===== src/rtl/sd_sched_pkg.sv =====
// Shared types and default sizing for the child-level round-robin scheduler.
package sd_sched_pkg;

  localparam int SD_N_CHILD  = 5;
  localparam int SD_MAX_HOLD = 16;

  typedef enum logic [1:0] {
    IDLE,
    GRANT,
    GAP
  } state_t;

endpackage


===== src/rtl/sd_rr_pick.sv =====
// Rotate-priority picker: first set bit of eligible, scanning upward from ptr with wrap.
module sd_rr_pick #(
  parameter int N_CHILD = 5,
  parameter int ID_W    = $clog2(N_CHILD)
) (
  input  logic [N_CHILD-1:0] eligible,
  input  logic [ID_W-1:0]    ptr,
  output logic               found,
  output logic [ID_W-1:0]    index
);

  int cand;

  // NOTE: every output gets a default before the loop so no path leaves it unassigned (no latch).
  always_comb begin
    found = 1'b0;
    index = '0;
    cand  = 0;
    // Scan from the farthest offset down so the nearest eligible child wins.
    for (int off = N_CHILD - 1; off >= 0; off--) begin
      cand = int'(ptr) + off;
      if (cand >= N_CHILD) cand = cand - N_CHILD;
      if (eligible[cand]) begin
        found = 1'b1;
        index = ID_W'(cand);
      end
    end
  end

endmodule


===== src/rtl/sd_child_scheduler.sv =====
// Round-robin owner of a shared resource among N_CHILD sibling instances, with a
// bounded hold time, forced revoke of overlong owners and a one-cycle timeout report.
module sd_child_scheduler
  import sd_sched_pkg::*;
#(
  parameter int N_CHILD  = SD_N_CHILD,
  parameter int MAX_HOLD = SD_MAX_HOLD,
  parameter int ID_W     = $clog2(N_CHILD)
) (
  input  logic               clk,
  input  logic               rst,
  input  logic               en,
  input  logic [N_CHILD-1:0] req,
  output logic [N_CHILD-1:0] grant,
  output logic               grant_valid,
  output logic [ID_W-1:0]    grant_id,
  output logic               busy,
  output logic               timeout_pulse,
  output logic [ID_W-1:0]    timeout_id
);

  localparam logic [7:0]         HOLD_MAX = 8'(MAX_HOLD);
  localparam logic [N_CHILD-1:0] ONE_HOT0 = N_CHILD'(1);
  localparam logic [ID_W-1:0]    LAST_ID  = ID_W'(N_CHILD - 1);

  state_t             state;
  logic [ID_W-1:0]    ptr;
  logic [7:0]         hold_cnt;
  logic [N_CHILD-1:0] mask;
  logic               pick_found;
  logic [ID_W-1:0]    pick_idx;

  sd_rr_pick #(
    .N_CHILD (N_CHILD),
    .ID_W    (ID_W)
  ) u_pick (
    .eligible (req & ~mask),
    .ptr      (ptr),
    .found    (pick_found),
    .index    (pick_idx)
  );

  assign grant_valid = |grant;
  assign busy        = (state != IDLE);

  // NOTE: sequential state uses non-blocking assignments so every register sees pre-edge values.
  always_ff @(posedge clk) begin
    if (rst) begin
      state         <= IDLE;
      ptr           <= '0;
      hold_cnt      <= '0;
      mask          <= '0;
      grant         <= '0;
      grant_id      <= '0;
      timeout_pulse <= 1'b0;
      timeout_id    <= '0;
    end else begin
      timeout_pulse <= 1'b0;
      // A revoked child becomes eligible again only after dropping its request.
      mask          <= mask & req;
      case (state)
        IDLE: begin
          if (en && pick_found) begin
            grant    <= ONE_HOT0 << pick_idx;
            grant_id <= pick_idx;
            hold_cnt <= 8'd1;
            ptr      <= (pick_idx == LAST_ID) ? '0 : pick_idx + 1'b1;
            state    <= GRANT;
          end
        end
        GRANT: begin
          // Release takes priority over a timeout landing on the same cycle.
          if (!req[grant_id]) begin
            grant    <= '0;
            grant_id <= '0;
            state    <= GAP;
          end else if (hold_cnt == HOLD_MAX) begin
            grant         <= '0;
            grant_id      <= '0;
            timeout_pulse <= 1'b1;
            timeout_id    <= grant_id;
            mask          <= (mask & req) | grant;
            state         <= GAP;
          end else if (hold_cnt < HOLD_MAX) begin
            hold_cnt <= hold_cnt + 8'd1;
          end
        end
        GAP:     state <= IDLE;
        default: state <= IDLE;
      endcase
    end
  end

  a_grant_onehot0: assert property (@(posedge clk) $onehot0(grant));

endmodule

===== config.mk =====
export PLATFORM = asap7
export DESIGN_NAME = sd_child_scheduler
export DESIGN_NICKNAME = d
export VERILOG_FILES = /design/src/rtl/sd_sched_pkg.sv /design/src/rtl/sd_rr_pick.sv /design/src/rtl/sd_child_scheduler.sv
export SDC_FILE = /design/constraint.sdc
export NUM_CORES = 1
export LEC_CHECK = 0
export BUFFER_PORTS_ARGS = -buffer_cell BUFx4_ASAP7_75t_R
export CELL_PAD_IN_SITES_DETAIL_PLACEMENT = 1
export CELL_PAD_IN_SITES_GLOBAL_PLACEMENT = 2
export CORE_UTILIZATION = 35
export CORNER = BC
export DETAILED_ROUTE_END_ITERATION = 16
export PLACE_DENSITY_LB_ADDON = 0.25
export SETUP_SLACK_MARGIN = 30.0
export SKIP_CTS_REPAIR_TIMING = 1
export SYNTH_ARGS = -nofsm -noshare
export SYNTH_HDL_FRONTEND = slang
export SYNTH_HIERARCHICAL = 1
export SYNTH_MINIMUM_KEEP_SIZE = 0
export SYNTH_SLANG_ARGS = --single-unit

===== constraint.sdc =====
# times in ps, capacitances in fF
create_clock -name clk -period 290 [get_ports clk]
set_clock_uncertainty 20 [all_clocks]
set_input_delay 14.5 -clock clk [delete_from_list [all_inputs] [get_ports clk]]
set_output_delay 14.5 -clock clk [all_outputs]
set_load 2 [all_outputs]

; ---- Word-level counts from Yosys, hierarchy flattened
; Cells that the tools add are included.
; W data, S select, Z words.
[totals]
ff_bits = 30
out_inout_bits = 14
inputBits = 8
[classes]
addsub = 11
n_eq_ne = 8
n_bitwise = 6
muxes = 54
shift = 1
n_lt_le_gt_ge = 12
reduce_logical = 11
[ops]
columns = op, n
row1 = $lt A32 B5 Y1 const B, 5
row2 = $mux W32, 5
row3 = $ge A32 B4 Y1 const B, 4
row4 = $sub A32 B4 Y32 const B, 4
row5 = $mux W8, 4
row6 = $mux W5, 6
row7 = $mux W3, 9
row8 = $bmux W1 S3, 6
row9 = $mux W1, 17
row10 = $pmux W8 S2, 1
row11 = $and A5 B5 Y5, 2
row12 = $pmux W5 S2, 1
row13 = $add A3 B2 Y4 const B, 2
row14 = $add A8 B1 Y8 const B, 1
row15 = $eq A8 B5 Y1 const B, 1
row16 = $lt A8 B5 Y1 const B, 1
row17 = $ne A2 B2 Y1 const B, 4
row18 = $mux W2, 3
row19 = $pmux W3 S2, 1
row20 = $reduce_and A3 Y1, 2
row21 = $not A5 Y5, 1
row22 = $or A5 B5 Y5, 1
row23 = $reduce_and A5 Y1, 1
row24 = $reduce_or A5 Y1, 1
row25 = 17 further kinds, 20

; ---- Logic depth before layout (Yosys ltp)
[depth]
word_depth = 14
ltp_mapped = 13
mapped_depth_nobuf = 13

; ---- Cells and area by module
; The synthesis kept the hierarchy.
[modules_own_cells]
columns = mod, cells_per_inst, n_inst, seq_area_each_um2, area_per_inst_um2
row1 = sd_child_scheduler, 189, 1, 8.748, 23.270
row2 = sd_rr_pick, 101, 1, 0.000, 9.929

; ---- Worst setup path after synthesis
; OpenSTA, ideal clock, no wires.
[synth_path]
path_kind = reg2reg
from = register ptr[1]
to = register ptr[1]
setup_slack_ps = -39.1
t_arrival_ps = 299.0
synth_period_minus_slack_ps = 329.1
t_required_ps = 259.9
path_stages_with_launch = 14
setup_ps = 10.1
path_cell_list = DFFHQNx1 -> INVx1 -> BUFx6f -> BUFx4f -> AND3x1 -> OR4x1 -> OA21x2 -> OR5x1 -> OR4x1 -> AND2x2 -> AND3x1 -> BUFx6f -> OR2x2 -> OA211x2
[synth_via]
elab_chain_cells = 13
[synth_lines]
columns = element, line_no
row1 = from (decl), sd_child_scheduler.sv:27  ; logic [ID_W-1:0] ptr;
row2 = from (signal assigned), sd_child_scheduler.sv:67  ; ptr <= (pick_idx == LAST_ID) ? '0 : pick_idx + 1'b1;
row3 = $add A3 B3 Y4, sd_rr_pick.sv:21  ; cand = int'(ptr) + off;
row4 = $sub A32 B4 Y32 / $ge A32 B4 Y1 (equally long branches), sd_rr_pick.sv:22  ; if (cand >= N_CHILD) cand = cand - N_CHILD;
row5 = $mux W32, sd_rr_pick.sv:22
row6 = $bmux W1 S3, sd_rr_pick.sv:23  ; if (eligible[cand]) begin
row7 = $mux W1 (not written as such) (2 in a row), sd_rr_pick.sv:23
row8 = $mux W1 (4 in a row), sd_rr_pick.sv:23
row9 = $mux W1 (*), sd_rr_pick.sv:23
row10 = net pick_found, sd_child_scheduler.sv:30  ; logic pick_found;
row11 = $logic_and A1 B1 Y1 (*), sd_child_scheduler.sv:63  ; if (en && pick_found) begin
row12 = $reduce_and A2 Y1 (no source line) (*), n/a
; The timed path passes the listed nets; every way through them passes the cells marked *. The select of a mux whose other input is x is not followed.
; A chain may end at the register's enable or synchronous reset.

; ---- Final worst setup path
[layout_path]
from = register ptr[1]
to = register grant[0]
[layout_via]
elab_chain_cells = 14
[layout_lines]
columns = element, line_no
row1 = $add A3 B3 Y4, sd_rr_pick.sv:21
row2 = $sub A32 B4 Y32 / $ge A32 B4 Y1 (equally long branches), sd_rr_pick.sv:22
row3 = $mux W32, sd_rr_pick.sv:22
row4 = $bmux W1 S3, sd_rr_pick.sv:23
row5 = $mux W1 (not written as such) (2 in a row), sd_rr_pick.sv:23
row6 = $mux W3 (4 in a row), sd_rr_pick.sv:23
row7 = $mux W3 (*), sd_rr_pick.sv:23
row8 = net pick_idx[0], sd_child_scheduler.sv:31  ; logic [ID_W-1:0] pick_idx;
row9 = $shl A1 B3 Y5 (*), sd_child_scheduler.sv:64  ; grant <= ONE_HOT0 << pick_idx;
row10 = $mux W5 (*), sd_child_scheduler.sv:63
row11 = $pmux W5 S2 (*), sd_child_scheduler.sv:61  ; case (state)
row12 = to (signal assigned), sd_child_scheduler.sv:64
row13 = to (decl), sd_child_scheduler.sv:14  ; output logic [N_CHILD-1:0] grant,
; Marked as above.

==> qor_table.md <==
| Metric | Reported |
|---|---|
| Outcome | finished with violations |
| Failing checks | setup timing |
| Highest clock rate | 3.21 GHz |
| Top fanout value on the critical path | 9 |
| Effective utilization at floorplan | 36.3% |
| Synthesized area per cell | 0.114 um2 |
| Cell repeated most along the worst path | BUFx3_ASAP7_75t_R |
| Total I/O pin count | 22 |
| Clock tree root buffer cell | BUFx2_ASAP7_75t_R |
| Netlist cell types | 40 |
| Tot GR Track Use | 7.36% |
| Reported max-cap violation count | 0 |
| PwrDens | 29,000 nW/um2 |
| Net total in the final layout | 383 |
| Synthesized area | 33.2 um2 |
| Leading register cell type out of synthesis | DFFHQNx1_ASAP7_75t_R |
| Combinational family with the most area after synthesis | simple AND/OR/NAND/NOR gates |
| Die Footprint | 138 um2 |
| TritonCTS clock tree | built |
| Adder and majority cell fraction of the synthesized area | 0.395% |
| Overflow left after global routing | 0 |
| DRT Pass-1 Iters | 3 |
| Static leakage | 0.0300 uW |
| Highest cell delay on the worst timing path | 43 ps |
| Chip Height | 11.7 um |
| Fraction of final layout cells with drive strength greater than 1 | 47.1% |
| Hold Vio Cnt, Final | 0 |
| Number of slew-limit violations in the final report | 0 |
| Detailed-route DRC error count | 0 |
| Actual slew at the worst max-slew pin | 95.8 ps |
| Relative area change from synthesis to final layout | 30.4% |
| M4 WL post-DR | 36 um |
| Total number of yosys warnings | 33 |
| Routed Wire Length | 820 um |
| Wire length per cell | 1.85 um |
| Parity-gate share of the synthesized area counting xor and xnor cells | 1.45% |
| Kind of start point of the critical path | flop |
| HPWL reported at the end of detailed placement | 640 um |
| Number of placement rows | 35 |
| M2 WL | 346 um |
| Final setup violation count | 20 |
| Wire length of the first global-routing pass | 1320 um |
| Last weighted congestion value of the routability-driven placer | 0.552 |
| Final setup margin | -21.4 ps |
| FFs w/ async S/R, synth | 0% |
| Final core area utilization | 47.4% |
| Vias per Instance | 6.41 |
| Worst path cell trace | INVx3, BUFx3, AND2x2, AO21x1, OA22x2, AO21x2, NOR2x1, AND4x1, AOI221x1, BUFx3, BUFx3, OR5x1, NAND2x1 |
| Post-synthesis sequential element count | 30 |
| Total number of H-tree levels | 2 |
| Cell type group with the largest total delay on the critical path | simple AND/OR/NAND/NOR gates |
| Worst hold-check path type | in -> reg |
| Fraction of the yosys area taken by sequential cells | 26.4% |
| Cell with the largest stage delay on the worst path | DFFHQNx1_ASAP7_75t_R |
| Max_slew headroom | 70.1% |
| Peak supply drop | 7.77 mV |
| Routed M3 length | 425 um |
| Area inside the core boundary | 91.3 um2 |
| Data required time at the worst endpoint | 298 ps |
| Number of DRC markers after the initial detailed-route iteration | 91 |
| Data arrival time of the critical path | 320 ps |
| Clk Latency, worst-skew pair | 36 ps |
| Minimum period implied by the final worst setup slack | 311 ps |
| Basic-gate share of the synthesized area counting and, or, nand and nor cells | 36.5% |
| Die outline width | 11.7 um |
| Unrepaired setup endpoints after global routing | true |
| DR vias | 2,846 |
| Synth Instances | 290 |
| Number of buffers added on ports | 21 |
| Post-synthesis net count | 298 |
| Antenna-violating nets left | 0 |
| Pin count of the biggest net entering global routing | 22 |
| Type of the worst setup path | reg -> reg |
| Compound-gate portion of the synthesized area | 24.8% |
| Count of antenna diodes in the layout | 0 |
| Critical path buffer and inverter count | 4 |
| Period utilization | 107% |
| Number of buffers created by CTS | 5 |
| Clock transition at the register clock pins on the worst setup and hold paths after CTS | 19 ps |
| Worst setup EP type | flop |
| Number of global-route vias before repair | 2,734 |
| Total Negative Setup Slacks | -338 ps |
| Buffer depth of the longest clock path | 2 |
| Clock Sinks | 30 |
placed cells by master, fill, tap and decap left out, types with 9 or more instances in the layout:
| master | n |
|---|---|
| BUFx4_ASAP7_75t_R | 21 |
| AO21x1_ASAP7_75t_R | 18 |
| NOR2x1_ASAP7_75t_R | 19 |
| AND4x1_ASAP7_75t_R | 13 |
| INVx1_ASAP7_75t_R | 36 |
| AND2x2_ASAP7_75t_R | 19 |
| BUFx3_ASAP7_75t_R | 52 |
| OA21x2_ASAP7_75t_R | 9 |
| DFFHQNx1_ASAP7_75t_R | 30 |
| BUFx2_ASAP7_75t_R | 15 |
| AND3x1_ASAP7_75t_R | 18 |
| OR3x1_ASAP7_75t_R | 15 |
| NAND2x1_ASAP7_75t_R | 12 |
flip-flops by register name, indices dropped and copies added (netlist names):
register       cells
grant              5
timeout_pulse      1
mask               5
grant_id           3
state              2
timeout_id         3
hold_cnt           8
ptr                3
cell usage after synthesis (all sizes together), types with 8 or more instances:
cell / n / area, um2
OR2: 8 / 0.700
AND2: 20 / 1.75
AO21: 20 / 1.76
OAI21: 8 / 0.933
OA21: 9 / 0.919
NOR2: 20 / 1.81
DFFHQN: 30 / 8.75
AND4: 17 / 1.79
OR3: 15 / 1.31
INV: 45 / 2.03
NAND2: 14 / 1.28
BUF: 14 / 1.44
AND3: 19 / 1.66
layout make-up:
class | count | area [um2]
Fill cell | 655 | 48.0
Timing Repair Buffer | 92 | 8.68
Sequential cell | 30 | 8.75
Tap cell | 70 | 2.04
Clock buffer | 6 | 0.481
Multi-Input combinational cell | 201 | 21.2
Inverter | 45 | 2.11
cell families after synthesis:
family	after synthesis
AO/OA/AOI/OAI	70
XOR/XNOR	3
adder cells (fa/ha/maj)	1
buffers and inverters	59
flip-flops	30
AND/OR/NAND/NOR	127
stage by stage:
| stage | setup slack (ps) | std cells | total power, uW | hold slack (ps) | area (um2) |
|---|---|---|---|---|---|
| 3_5_place_dp | -29.5 | 420 | 1130 | 16.4 | 41.1 |
| 5_1_grt | -30.4 | 444 | 1300 | 3.09 | 43.3 |
| 4_1_cts | -28.2 | 426 | 1210 | -21.7 | 41.5 |
| 6_report | -21.4 | 444 | 1260 | 3.26 | 43.3 |
| 3_3_place_gp | -26.8 | 420 | 1120 | 16.5 | 41.1 |
| 2_1_floorplan | -24.4 | 290 | 867 | 3.18 | 33.4 |
tightest hold or removal path: stages:
cell	delay (ps)
BUFx2_ASAP7_75t_R	10
BUFx4_ASAP7_75t_R	24
BUFx2_ASAP7_75t_R	17
AOI21x1_ASAP7_75t_R	5
report_power, final:
group,leakage [uW],internal (uW),switching (uW),total [uW]
clock,0.000304,31.6,51.6,83.2
sequential,0.00492,202,28.5,230
combinational,0.0248,507,436,942
total,0.0300,740,516,1260
routing by layer:
metal | global-route usage [%] | part of all wire, %
M4 | 1.75 | 4.4
M2 | 17.3 | 42
M3 | 15.3 | 52
M6 | 0 | 0
M7 | 0 | 0
M5 | 1.21 | 1.6
path summary, 6_finish.rpt:
path,startpoint,cells after the start,slack (ps),endpoint
setup reg to reg,ptr[1],13,-21,grant[0]
hold / removal,rst,4,3,state[0]
setup / recovery,ptr[1],13,-21,grant[0]
hold reg to reg,hold_cnt[7],1,17,hold_cnt[7]
No activity file was read; power rests on OpenSTA's default activity.
